===== config.mk =====
export PLATFORM = ihp-sg13g2
export DESIGN_NAME = mem_arbiter
export DESIGN_NICKNAME = d
export VERILOG_FILES = /design/src/rtl/mem_arb_pkg.sv /design/src/rtl/starve_counter.sv /design/src/rtl/mem_arbiter.sv
export SDC_FILE = /design/constraint.sdc
export NUM_CORES = 1
export LEC_CHECK = 0
export BUFFER_PORTS_ARGS = -buffer_cell sg13g2_buf_4
export CAP_MARGIN = 20
export CORE_UTILIZATION = 35
export DETAILED_ROUTE_END_ITERATION = 8
export PLACE_DENSITY = 0.66
export SKIP_LAST_GASP = 1
export SLEW_MARGIN = 30
export SYNTH_ARGS = -nofsm -noshare
export SYNTH_HDL_FRONTEND = slang
export SYNTH_HIERARCHICAL = 1
export SYNTH_SLANG_ARGS = --single-unit
export TNS_END_PERCENT = 10

===== constraint.sdc =====
create_clock -name Clk -period 2.3 [get_ports Clk]
set_input_delay 0 -clock Clk [delete_from_list [all_inputs] [get_ports Clk]]
set_output_delay 0 -clock Clk [all_outputs]
set_load 0.01 [all_outputs]

===== src/rtl/mem_arb_pkg.sv =====
// Shared encodings for the CPU/aux data-memory arbiter.
// MEM_ARB_ALIGN_CHECK_EN (optional) enables the misalignment check in mem_arbiter.
package mem_arb_pkg;

    typedef enum logic [1:0] {
        ST_IDLE   = 2'd0,
        ST_ACCESS = 2'd1,
        ST_DONE   = 2'd2
    } arbState_e;

    typedef enum logic {
        OWNER_CPU = 1'b0,
        OWNER_AUX = 1'b1
    } owner_e;

    localparam logic [1:0] WIDTH_WORD = 2'b00;
    localparam logic [1:0] WIDTH_HALF = 2'b01;
    localparam logic [1:0] WIDTH_BYTE = 2'b10;

    localparam int STARVE_LIMIT_DEFAULT = 4;

    // Encoding 2'b11 falls through to the word rule.
    function automatic logic isMisaligned(input logic [1:0] width, input logic [1:0] addrLo);
        if (width == WIDTH_BYTE) return 1'b0;
        if (width == WIDTH_HALF) return addrLo[0];
        return addrLo != 2'b00;
    endfunction

endpackage


===== src/rtl/starve_counter.sv =====
// Saturating up-counter with synchronous clear; tracks how long aux has been losing arbitration.
module starve_counter #(
    parameter int LIMIT = 4,
    parameter int CNT_W = 3
) (
    input  logic             Clk,
    input  logic             Rst,
    input  logic             inc,
    input  logic             clr,
    output logic [CNT_W-1:0] count
);

    logic [CNT_W-1:0] countReg;
    logic [CNT_W-1:0] countNext;

    always_comb begin
        countNext = countReg;
        if (clr) begin
            countNext = '0;
        end else if (inc && countReg != CNT_W'(LIMIT)) begin
            countNext = countReg + CNT_W'(1);
        end
    end

    always_ff @(posedge Clk) begin
        if (Rst) begin
            countReg <= '0;
        end else begin
            countReg <= countNext;
        end
    end

    assign count = countReg;

endmodule


===== src/rtl/mem_arbiter.sv =====
// Two-requester data-memory arbiter (CPU priority, aux anti-starvation), three-cycle access.
// Define MEM_ARB_ALIGN_CHECK_EN to suppress and flag misaligned word/half accesses.
module mem_arbiter
    import mem_arb_pkg::*;
#(
    parameter int STARVE_LIMIT = STARVE_LIMIT_DEFAULT
) (
    input  logic        Clk,
    input  logic        Rst,
    input  logic        cpu_req,
    input  logic        cpu_we,
    input  logic [31:0] cpu_addr,
    input  logic [31:0] cpu_wdata,
    input  logic [1:0]  cpu_width,
    output logic        cpu_stall,
    output logic        cpu_valid,
    output logic [31:0] cpu_rdata,
    input  logic        aux_req,
    input  logic        aux_we,
    input  logic [31:0] aux_addr,
    input  logic [31:0] aux_wdata,
    input  logic [1:0]  aux_width,
    output logic        aux_valid,
    output logic [31:0] aux_rdata,
    output logic        MemRead,
    output logic        MemWrite,
    output logic [31:0] Address,
    output logic [31:0] WriteData,
    output logic [1:0]  DataWidth,
    input  logic [31:0] ReadData,
    output logic        fault
);

    localparam int CNT_W = (STARVE_LIMIT < 1) ? 1 : $clog2(STARVE_LIMIT + 1);

    arbState_e        stateReg;
    arbState_e        stateNext;
    owner_e           ownerReg;
    logic             weReg;
    logic [31:0]      addrReg;
    logic [31:0]      wdataReg;
    logic [1:0]       widthReg;
    logic [CNT_W-1:0] starveCount;
    logic             idle;
    logic             anyReq;
    logic             auxWins;
    logic             starveInc;
    logic             starveClr;
    logic             badAlign;
    logic [31:0]      rdataVec [2];

    assign idle    = (stateReg == ST_IDLE);
    assign anyReq  = cpu_req | aux_req;
    assign auxWins = aux_req & (~cpu_req | (starveCount == CNT_W'(STARVE_LIMIT)));

    // Every IDLE cycle either bumps the count (aux lost a contested round) or clears it.
    assign starveInc = idle & cpu_req & aux_req & ~auxWins;
    assign starveClr = idle & ~starveInc;

    starve_counter #(
        .LIMIT (STARVE_LIMIT),
        .CNT_W (CNT_W)
    ) uStarve (
        .Clk   (Clk),
        .Rst   (Rst),
        .inc   (starveInc),
        .clr   (starveClr),
        .count (starveCount)
    );

`ifdef MEM_ARB_ALIGN_CHECK_EN
    assign badAlign = isMisaligned(widthReg, addrReg[1:0]);
`else
    assign badAlign = 1'b0;
`endif

    always_ff @(posedge Clk) begin
        if (Rst) begin
            stateReg <= ST_IDLE;
            ownerReg <= OWNER_CPU;
            weReg    <= 1'b0;
            addrReg  <= '0;
            wdataReg <= '0;
            widthReg <= '0;
        end else begin
            stateReg <= stateNext;
            if (idle && anyReq) begin
                ownerReg <= auxWins ? OWNER_AUX : OWNER_CPU;
                weReg    <= auxWins ? aux_we    : cpu_we;
                addrReg  <= auxWins ? aux_addr  : cpu_addr;
                wdataReg <= auxWins ? aux_wdata : cpu_wdata;
                widthReg <= auxWins ? aux_width : cpu_width;
            end
        end
    end

    always_comb begin
        stateNext = stateReg;
        MemRead   = 1'b0;
        MemWrite  = 1'b0;
        cpu_valid = 1'b0;
        aux_valid = 1'b0;
        fault     = 1'b0;
        unique case (stateReg)
            ST_IDLE: begin
                if (anyReq) stateNext = ST_ACCESS;
            end
            ST_ACCESS: begin
                stateNext = ST_DONE;
                MemRead   = ~weReg & ~badAlign;
                MemWrite  = weReg & ~badAlign;
            end
            ST_DONE: begin
                stateNext = ST_IDLE;
                cpu_valid = (ownerReg == OWNER_CPU);
                aux_valid = (ownerReg == OWNER_AUX);
                fault     = badAlign;
            end
            default: stateNext = ST_IDLE;
        endcase
    end

    // Per-requester load data; a store leaves the owner's previous load value in place.
    genvar gi;
    for (gi = 0; gi < 2; gi++) begin : gRdata
        logic [31:0] rdataReg;
        always_ff @(posedge Clk) begin
            if (Rst) begin
                rdataReg <= '0;
            end else if (stateReg == ST_ACCESS && !weReg && ownerReg == owner_e'(gi)) begin
                rdataReg <= badAlign ? 32'd0 : ReadData;
            end
        end
        assign rdataVec[gi] = rdataReg;
    end

    assign cpu_rdata = rdataVec[0];
    assign aux_rdata = rdataVec[1];
    assign cpu_stall = cpu_req & ~cpu_valid;

    assign Address   = addrReg;
    assign WriteData = wdataReg;
    assign DataWidth = widthReg;

endmodule


==> impl_metrics.ini, run 1 <==
[floorplan]
coreArea_um2 = 33600
start_util_pct = 36.0
nWellTaps = 0
chipHeight_um = 221
io_pins = 306
num_rows = 48
die_area_um2 = 48800
fp.dieW_um = 221

[synth]
ys_seq_area_share_pct = 55.4
ys.warnings.count = 4
synthMuxAreaShare_pct = 0.150
synth_cell_types = 26
synth_xor_area_share_pct = 0.240
synth_comb_area_leader = compound AO/OA/AOI/OAI gates
synthCells = 699
yosys.area_share.simple_pct = 14.8
synth_area_um2 = 12100
synth-seq-cells = 137
synth.avg_cell_area_um2 = 17.3
synth_ff_type = dfrbpq_1
synth_compound_area_share_pct = 18.3

[global_route]
grt_usage_pct = 9.79
grt_pass1_vias = 7606
grtUsagemetal4_pct = 0.279
grt_pass1_wl_um = 54200
grt-busiest-layer = Metal2
overflow = 0
grt_max_degree = 17
gr-usage-metal3_pct = 16.1
antenna_found_initial = 0
grt_util_metal2_pct = 23.5

[placement]
dp_hpwl_um = 26900
place.gp.congestion = 0.624
placed_cell_area_um2 = 17200
io_buffers = 304

[worst_setup_path]
critical_path.max_fanout = 8
worstSetupEndpointType = flip-flop
cp.required_ns = 2.55
worstPathCellList = or2_1 -> or2_1 -> buf_2 -> buf_1 -> buf_1 -> buf_1 -> a21oi_1 -> a221oi_1 -> dlygate4sd3_1
cpMaxStageDelayCell = dlygate4sd3_1
max_stage_delay_ns = 0.40
crit_arrival_ns = 2.17
cp_common_cell = buf_1
critical_path_class = flip-flop to flip-flop
critical_path.startpoint_type = flip-flop

[hold_path]
hold_path.class = primary input to flip-flop

[drt]
viasPerCell = 5.08
ant_nets = 0
route.detailed.drc = 0
vias = 7046
firstDrtPassIters = 6
totalWireLength_um = 35900
drt_iter0_markers = 404
wl_per_cell_um = 25.8

[outcome]
status = finished with violations
failed_checks = max-fanout violations

[clock_network]
clkTransAtPathRegs_ns = 0.02
cts_tree = done
cts_max_level = 5
cts.sinks = 137
clk_path_buf_depth = 3
cts_setup_buffers = 0
cts_root_buffer = buf_8
cts_buffers = 49
clk_latency_ns = 0.37

[timing]
finalSetupViolations = 0
final_max_slew_viol_count = 0
timing.setup.tns_ns = 0
drv_fanout = 1
whs_ns = 0.0135
fin_skew_ns = 0.00959
slew_headroom_pct = 90.9
period_share_pct = 83.7
finalHoldViolations = 0
max_freq_mhz = 519
fin_crit_ns = 1.93
rsz0062_at_grt = false
worst_pin_slew_ns = 0.227

[pwr]
power.leakage_nw = 982
finalPower_mw = 7.53
vdd_drop_max_mv = 20.6
power.density_nw_per_um2 = 351

[job]
drv_cap = 0

[final_layout]
design_area_um2 = 21500
diodes = 0
layout_common_cells = buf_4, dlygate4sd3_1, dfrbpq_1, tiehi, a21oi_1
area_growth_pct = 77.4
num-nets-final = 1551
final_common_cell = buf_4
final_layout_size_suffix_gt1_share_pct = 26.0
final_util_pct = 63.9
-- cell families (layout without fill, tap and decap cells) --
logic type,after synthesis,in the layout
AND/OR/NAND/NOR,222,222
AO/OA/AOI/OAI,203,203
other,3,138
flip-flops,137,137
multiplexers,1,1
buffers and inverters,131,685
XOR/XNOR,2,2
-- worst max-delay path: cells and delay by family (launching register included) --
kind	cells	cell delay (ns)
AO/OA/AOI/OAI	2	0.24
flip-flops	1	0.21
buffers and inverters	5	1.05
AND/OR/NAND/NOR	2	0.31
-- Yosys cell counts (all sizes together) (3+ instances only) --
cell,number,area share (%)
a21oi,135,10
dfrbpq,137,55
nor2b,3,0.25
a221oi,67,8.0
nand2,133,8.0
nand2b,66,5.0
buf,61,7.8
inv,70,3.1
nor2,9,0.57
nor3,7,0.70
-- final timing paths --
kind | start | slack [ns] | depth (start not counted) | to
worst min register to register | cpu_rdata[8]$_SDFFE_PP0P_ | 0.30 | 2 | cpu_rdata[8]$_SDFFE_PP0P_
worst max-delay path | stateReg[0]$_SDFFE_PP0P_ | 0.37 | 9 | WriteData[3]$_SDFFE_PP0P_
worst min-delay path | cpu_req | 0.01 | 5 | ownerReg$_SDFFE_PP0P_
worst max register to register | stateReg[0]$_SDFFE_PP0P_ | 0.37 | 9 | WriteData[3]$_SDFFE_PP0P_
-- timing repair --
action	4_1_cts	5_1_grt
resized for setup	0	0
hold endpoints to repair	134	0
hold buffers	168	0
-- stage by stage --
stage | std cells | setup slack [ns]
5_1_grt | 1388 | 0.282
6_report | 1388 | 0.374
2_1_floorplan | 834 | 1.35
3_3_place_gp | 1162 | 0.887
4_1_cts | 1388 | 0.437
3_5_place_dp | 1162 | 0.812
-- cell type report --
cell class	instances	area (um2)
fill	1607	12100
timing repair buffer	557	7780
sequential	137	6710
multi-input combinational	428	4050
clock buffer	49	1500
tie	138	1000
inverter	70	381
clock inverter	9	49.0
-- layer usage --
| layer | vias up | routed length [um] |
|---|---|---|
| Metal1 | 3707 | - |
| Metal2 | 3200 | 18200 |
| Metal3 | 139 | 16800 |
| Metal4 | 0 | 883 |
| Metal5 | - | 0 |
-- sequential cells by signal, summed over array words and instances (netlist names), 2 cells and up --
| signal | cells |
|---|---|
| uStarve/count | 3 |
| cpu_rdata | 32 |
| aux_rdata | 32 |
| WriteData | 32 |
| DataWidth | 2 |
| Address | 32 |
| stateReg | 2 |
-- where the power goes --
| group | internal [mW] | total [mW] | switching, mW |
|---|---|---|---|
| combinational | 0.648 | 1.07 | 0.421 |
| clock | 2.07 | 2.96 | 0.884 |
| sequential | 3.44 | 3.51 | 0.0672 |
| total | 6.16 | 7.53 | 1.37 |
Power figures use the tool's default switching activity.
==> inputs of run 2 (changes only) <==
--- a/config.mk
+++ b/config.mk
@@ -5,11 +5,12 @@
 export SDC_FILE = /design/constraint.sdc
 export NUM_CORES = 1
 export LEC_CHECK = 0
+export ABC_AREA = 1
 export BUFFER_PORTS_ARGS = -buffer_cell sg13g2_buf_4
 export CAP_MARGIN = 20
 export CORE_UTILIZATION = 35
 export DETAILED_ROUTE_END_ITERATION = 8
-export PLACE_DENSITY = 0.66
+export PLACE_DENSITY = 0.64
 export SKIP_LAST_GASP = 1
 export SLEW_MARGIN = 30
 export SYNTH_ARGS = -nofsm -noshare
==> constraint.sdc (replaced) <==
create_clock -name Clk -period 1.89 [get_ports Clk]
set_input_delay 0 -clock Clk [delete_from_list [all_inputs] [get_ports Clk]]
set_output_delay 0 -clock Clk [all_outputs]
set_load 0.01 [all_outputs]
==> impl_metrics.ini, run 2 <==
[job]
drv_cap = 0

[pwr]
power.leakage_nw = 1150
vdd_drop_max_mv = 11.5
power.density_nw_per_um2 = 414

[worst_setup_path]
worstSetupEndpointType = flip-flop
max_stage_delay_ns = 0.38
rrSetupSlack_ns = 0.18
cpMaxStageDelayCell = dlygate4sd3_1
rr_worst_depth = 11
cp_common_cell = nand2_2
critical_path_class = flip-flop to flip-flop
r2r_start = uStarve/count[0]$_SDFFE_PP0P_
startpoint = uStarve/count[0]$_SDFFE_PP0P_
critical_path.max_fanout = 8
cp.required_ns = 2.14
critical_path.startpoint_type = flip-flop
worstPathCellList = nor2_2 -> nand2_2 -> nand2_2 -> nand2_2 -> buf_4 -> buf_1 -> buf_1 -> nand2_1 -> nor2b_1 -> dlygate4sd3_1 -> nor2b_1
crit_arrival_ns = 1.95
reg2reg_to = Address[1]$_SDFFE_PP0P_

[floorplan]
nWellTaps = 0
start_util_pct = 35.9
chipHeight_um = 232
io_pins = 306
coreArea_um2 = 37800
die_area_um2 = 53800
num_rows = 51
fp.dieW_um = 232

[final_layout]
fillers = 1973
num-nets-final = 1771
layout_common_cells = buf_4, dlygate4sd3_1, inv_1
final_util_pct = 60.8
multi_input_area_um2 = 5050
final_common_cell = buf_4
diodes = 0
final_layout_size_suffix_gt1_share_pct = 25.7
area_growth_pct = 69.4
seqCellArea_um2 = 6710
final_cell_count_no_fill = 1608

[clock_network]
clk_latency_ns = 0.37
cts_max_level = 5
cts_setup_buffers = 0
clk_path_buf_depth = 3
cts_buffers = 49
cts_root_buffer = buf_8
cts.sinks = 137
clkTransAtPathRegs_ns = 0.03
cts_tree = done

[synth]
synth-seq-cells = 137
synthTopCellsByCount = inv_1, dfrbpq_1, nor2b_1, nand2_1, a21oi_1
ys_seq_area_share_pct = 49.4
synth.avg_cell_area_um2 = 14.9
synth_cell_types = 24
post-synth-top-area-cell = dfrbpq_1
ys.warnings.count = 4
synth.area.top_cells = dfrbpq_1, nor2b_1, a21oi_1, nand2_1, inv_1
yosysTopAreaCellShare_pct = 49.4
synth.most_common_cell = inv_1
synth_ff_type = dfrbpq_1
synth_area_um2 = 13600
synthCells = 914

[drt]
viasPerCell = 4.84
totalWireLength_um = 38400
wl_per_cell_um = 23.9
route.detailed.drc = 0
drt_iter0_markers = 446
vias = 7775
firstDrtPassIters = 4
ant_nets = 0

[outcome]
status = finished with violations
failed_checks = max-fanout violations

[global_route]
grt_usage_pct = 9.43
antenna_found_initial = 0
grt_pass1_wl_um = 58100
grt_max_degree = 17
grt_pass1_vias = 8319
overflow = 0

[placement]
dp_hpwl_um = 29800
io_buffers = 304
place.gp.congestion = 0.598
dpl.cell_count = 1382

[timing]
timing.setup.tns_ns = 0
period_share_pct = 90.2
max_freq_mhz = 586
rsz0062_at_grt = false
slew_headroom_pct = 88.7
fin_skew_ns = 0.00926
fin_crit_ns = 1.71
final_max_slew_viol_count = 0
worst_pin_slew_ns = 0.283
finalHoldViolations = 0
whs_ns = 0.0385
drv_fanout = 1
finalSetupViolations = 0

[hold_path]
worstHoldEndpoint = ownerReg$_SDFFE_PP0P_
min-delay-start = cpu_req
holdPathStages = 4
hold_path.class = primary input to flip-flop
## run 2: power breakdown
part | switching (mW) | internal, mW | total (mW)
Combinational | 0.647 | 0.928 | 1.58
Clock | 1.08 | 2.52 | 3.60
Sequential | 0.0940 | 4.25 | 4.34
## run 2: logic make-up after synthesis
family | after synthesis | share of synthesized area (%)
AO/OA/AOI/OAI | 202 | 14.3
AND/OR/NAND/NOR | 361 | 22.9
flip-flops | 137 | 49.4
other | 3 | 0.160
buffers and inverters | 211 | 13.3
## run 2: metal layers
layer	routed length, um	track usage (%)	up-vias	part of all wire, %
Metal1	-	-	4212	-
Metal2	19900	22.9	3458	52
Metal3	17700	15.5	105	46
Metal4	757	0.129	0	2.0
Metal5	0	0	-	0
## run 2: area by class of cell
class	count	area share (%)
timing repair buffer	570	34.3
sequential	137	29.2
multi-input combinational	563	21.9
clock buffer	49	6.54
tie	138	4.35
inverter	142	3.47
clock inverter	9	0.213
## run 2: worst max-delay path by stage
stage,cells past startpoint,slack (ns),end
floorplan,10,0.78,uStarve/count[2]$_SDFFE_PP0P_
global placement,11,0.56,WriteData[12]$_SDFFE_PP0P_
detailed placement,9,0.49,WriteData[25]$_SDFFE_PP0P_
CTS,10,0.11,WriteData[25]$_SDFFE_PP0P_
global route,11,0.02,WriteData[10]$_SDFFE_PP0P_
finish,11,0.18,Address[1]$_SDFFE_PP0P_
## run 2: what timing repair did
item | 4_1_cts | 5_1_grt
endpoints found under the setup margin | 0 | 8
endpoints found under the hold margin | 134 | 0
hold buffers | 168 | 0
gates resized for setup | 0 | 3
## run 2: critical path: cells and delay by family (launching register included)
family | cells | cell delay (ns)
buffers and inverters | 4 | 0.80
DFF | 1 | 0.23
and+or+nand+nor | 7 | 0.57
## run 2: through the flow
stage / worst slack [ns] / area [um2] / total power, mW
global placement: 0.565 / 18700 / 5.62
floorplan: 0.782 / 14600 / 5.01
detailed placement: 0.491 / 18700 / 5.64
finish: 0.185 / 23000 / 9.52
global route: 0.0158 / 23000 / 9.88
CTS: 0.105 / 23000 / 9.56
==> inputs of run 3 (changes only) <==
--- a/config.mk
+++ b/config.mk
@@ -8,9 +8,11 @@
 export ABC_AREA = 1
 export BUFFER_PORTS_ARGS = -buffer_cell sg13g2_buf_4
 export CAP_MARGIN = 20
+export CELL_PAD_IN_SITES_DETAIL_PLACEMENT = 1
+export CELL_PAD_IN_SITES_GLOBAL_PLACEMENT = 1
 export CORE_UTILIZATION = 35
 export DETAILED_ROUTE_END_ITERATION = 8
-export PLACE_DENSITY = 0.64
+export PLACE_DENSITY = 0.8
 export SKIP_LAST_GASP = 1
 export SLEW_MARGIN = 30
 export SYNTH_ARGS = -nofsm -noshare
==> impl_metrics.ini, run 3 (synthesis results as in run 2) <==
[timing]
worst_pin_slew_ns = 0.299
drv_fanout = 1
whs_ns = 0.214
fin_crit_ns = 1.78
max_freq_mhz = 561
rsz0062_at_grt = true
final_max_slew_viol_count = 0
fin_skew_ns = 0.00677
finalSetupViolations = 0
slew_headroom_pct = 88.1
finalHoldViolations = 0
setup_ws_ns = 0.106
period_share_pct = 94.4

[final_layout]
diodes = 0
layout_common_cells = buf_4, dlygate4sd3_1, inv_1
area_growth_pct = 69.3
num-nets-final = 1770
seqCellArea_um2 = 6710
multi_input_area_um2 = 5050
final_layout_size_suffix_gt1_share_pct = 25.7
final_common_cell = buf_4
fillers = 2535

[clock_network]
clk_latency_ns = 0.37
cts_root_buffer = buf_8
cts_max_level = 5
cts_buffers = 49
clkTransAtPathRegs_ns = 0.03
cts_tree = done
clk_path_buf_depth = 3
cts_setup_buffers = 0
cts.sinks = 137

[floorplan]
coreArea_um2 = 37800
chipHeight_um = 232
io_pins = 306
die_area_um2 = 53800
nWellTaps = 0
fp.dieW_um = 232
start_util_pct = 35.9
num_rows = 51

[worst_setup_path]
crit_arrival_ns = 2.02
cp.required_ns = 2.13
r2r_start = uStarve/count[0]$_SDFFE_PP0P_
worstSetupEndpointType = flip-flop
critical_path.max_fanout = 8
critical_path.startpoint_type = flip-flop
startpoint = uStarve/count[0]$_SDFFE_PP0P_
rr_worst_depth = 11
critical_path_class = flip-flop to flip-flop

[global_route]
grtUsagemetal4_pct = 0.493
overflow = 0
grt_pass1_vias = 8951
grt-busiest-layer = Metal2
gr-usage-metal3_pct = 16.8
antenna_found_initial = 0
grt_pass1_wl_um = 71000
grt_max_degree = 17
grt_usage_pct = 11.7
grt_util_metal2_pct = 31.1

[pwr]
pwr-share-clk_pct = 37.9
vdd_drop_max_mv = 8.61
power.leakage_nw = 969
pwr-share-seq_pct = 45.1
combPwrFrac_pct = 17.0
power.density_nw_per_um2 = 420
p_sw_mw = 1.95
intPower_mw = 7.70
switching_share_pct = 20.2

[drt]
route.detailed.drc = 0
firstDrtPassIters = 5
wl_per_cell_um = 29.5
totalWireLength_um = 47400
viasPerCell = 5.19
vias = 8348
ant_nets = 0
drt_iter0_markers = 538

[outcome]
status = finished with violations
failed_checks = max-fanout violations

[placement]
place.gp.congestion = 0.597
io_buffers = 304
dp_hpwl_um = 32100
pre_cts_ws_ns = 0.442

[hold_path]
hold_path.class = primary input to flip-flop
holdPathStages = 4
min-delay-start = ReadData[22]

[job]
drv_cap = 0
run 3: area by class of cell:
type | count | share of cell area (%)
clock inverters | 9 | 0.213
flip-flops and latches | 137 | 29.2
repair buffers | 569 | 34.3
inverters | 142 | 3.47
tie cells | 138 | 4.36
clock buffers | 49 | 6.54
multi-input cells | 563 | 21.9
run 3: metal layers:
metal / up-vias / routed length (um)
Metal5: - / 0
Metal4: 0 / 1680
Metal3: 195 / 19600
Metal2: 3932 / 26100
Metal1: 4221 / -
run 3: what timing repair did:
item,CTS,global route
gates resized for setup,0,2
endpoints found under the setup margin,0,13
hold buffers,169,0
hold endpoints to repair,133,0
run 3: worst paths after layout:
check	endpoint	slack, ns
max	Address[17]$_SDFFE_PP0P_	0.11
min reg2reg	cpu_rdata[1]$_SDFFE_PP0P_	0.29
min	cpu_rdata[22]$_SDFFE_PP0P_	0.21
max reg2reg	Address[17]$_SDFFE_PP0P_	0.11
run 3: power by group through the flow:
stage / sequential (mW) / clock (mW) / combinational [mW]
floorplan: 4.39 / 0 / 0.615
global placement: 4.36 / 0 / 1.25
detailed placement: 4.37 / 0 / 1.28
CTS: 4.34 / 3.66 / 1.59
global route: 4.37 / 3.84 / 1.78
finish: 4.35 / 3.66 / 1.64
run 3: stage by stage:
step / std cells / power, mW / instance area, um2 / utilization, % / setup TNS, ns
global route: 1607 / 9.99 / 23000 / 60.8 / -0.136
global placement: 1379 / 5.62 / 18700 / 49.3 / 0
finish: 1607 / 9.65 / 23000 / 60.8 / 0
CTS: 1607 / 9.60 / 23000 / 60.8 / 0
detailed placement: 1380 / 5.65 / 18700 / 49.4 / 0
floorplan: 1049 / 5.01 / 14600 / - / 0
run 3: worst max-delay path, stage by stage (launching register included):
cell and delay (ns):
dfrbpq_1 0.22, nor2_2 0.08, nand2_2 0.05, nand2_2 0.06, buf_1 0.17, buf_1 0.20, buf_2 0.18, nand3_1 0.11
nand2_1 0.07, nor2b_1 0.05, dlygate4sd3_1 0.39, nor2b_1 0.07
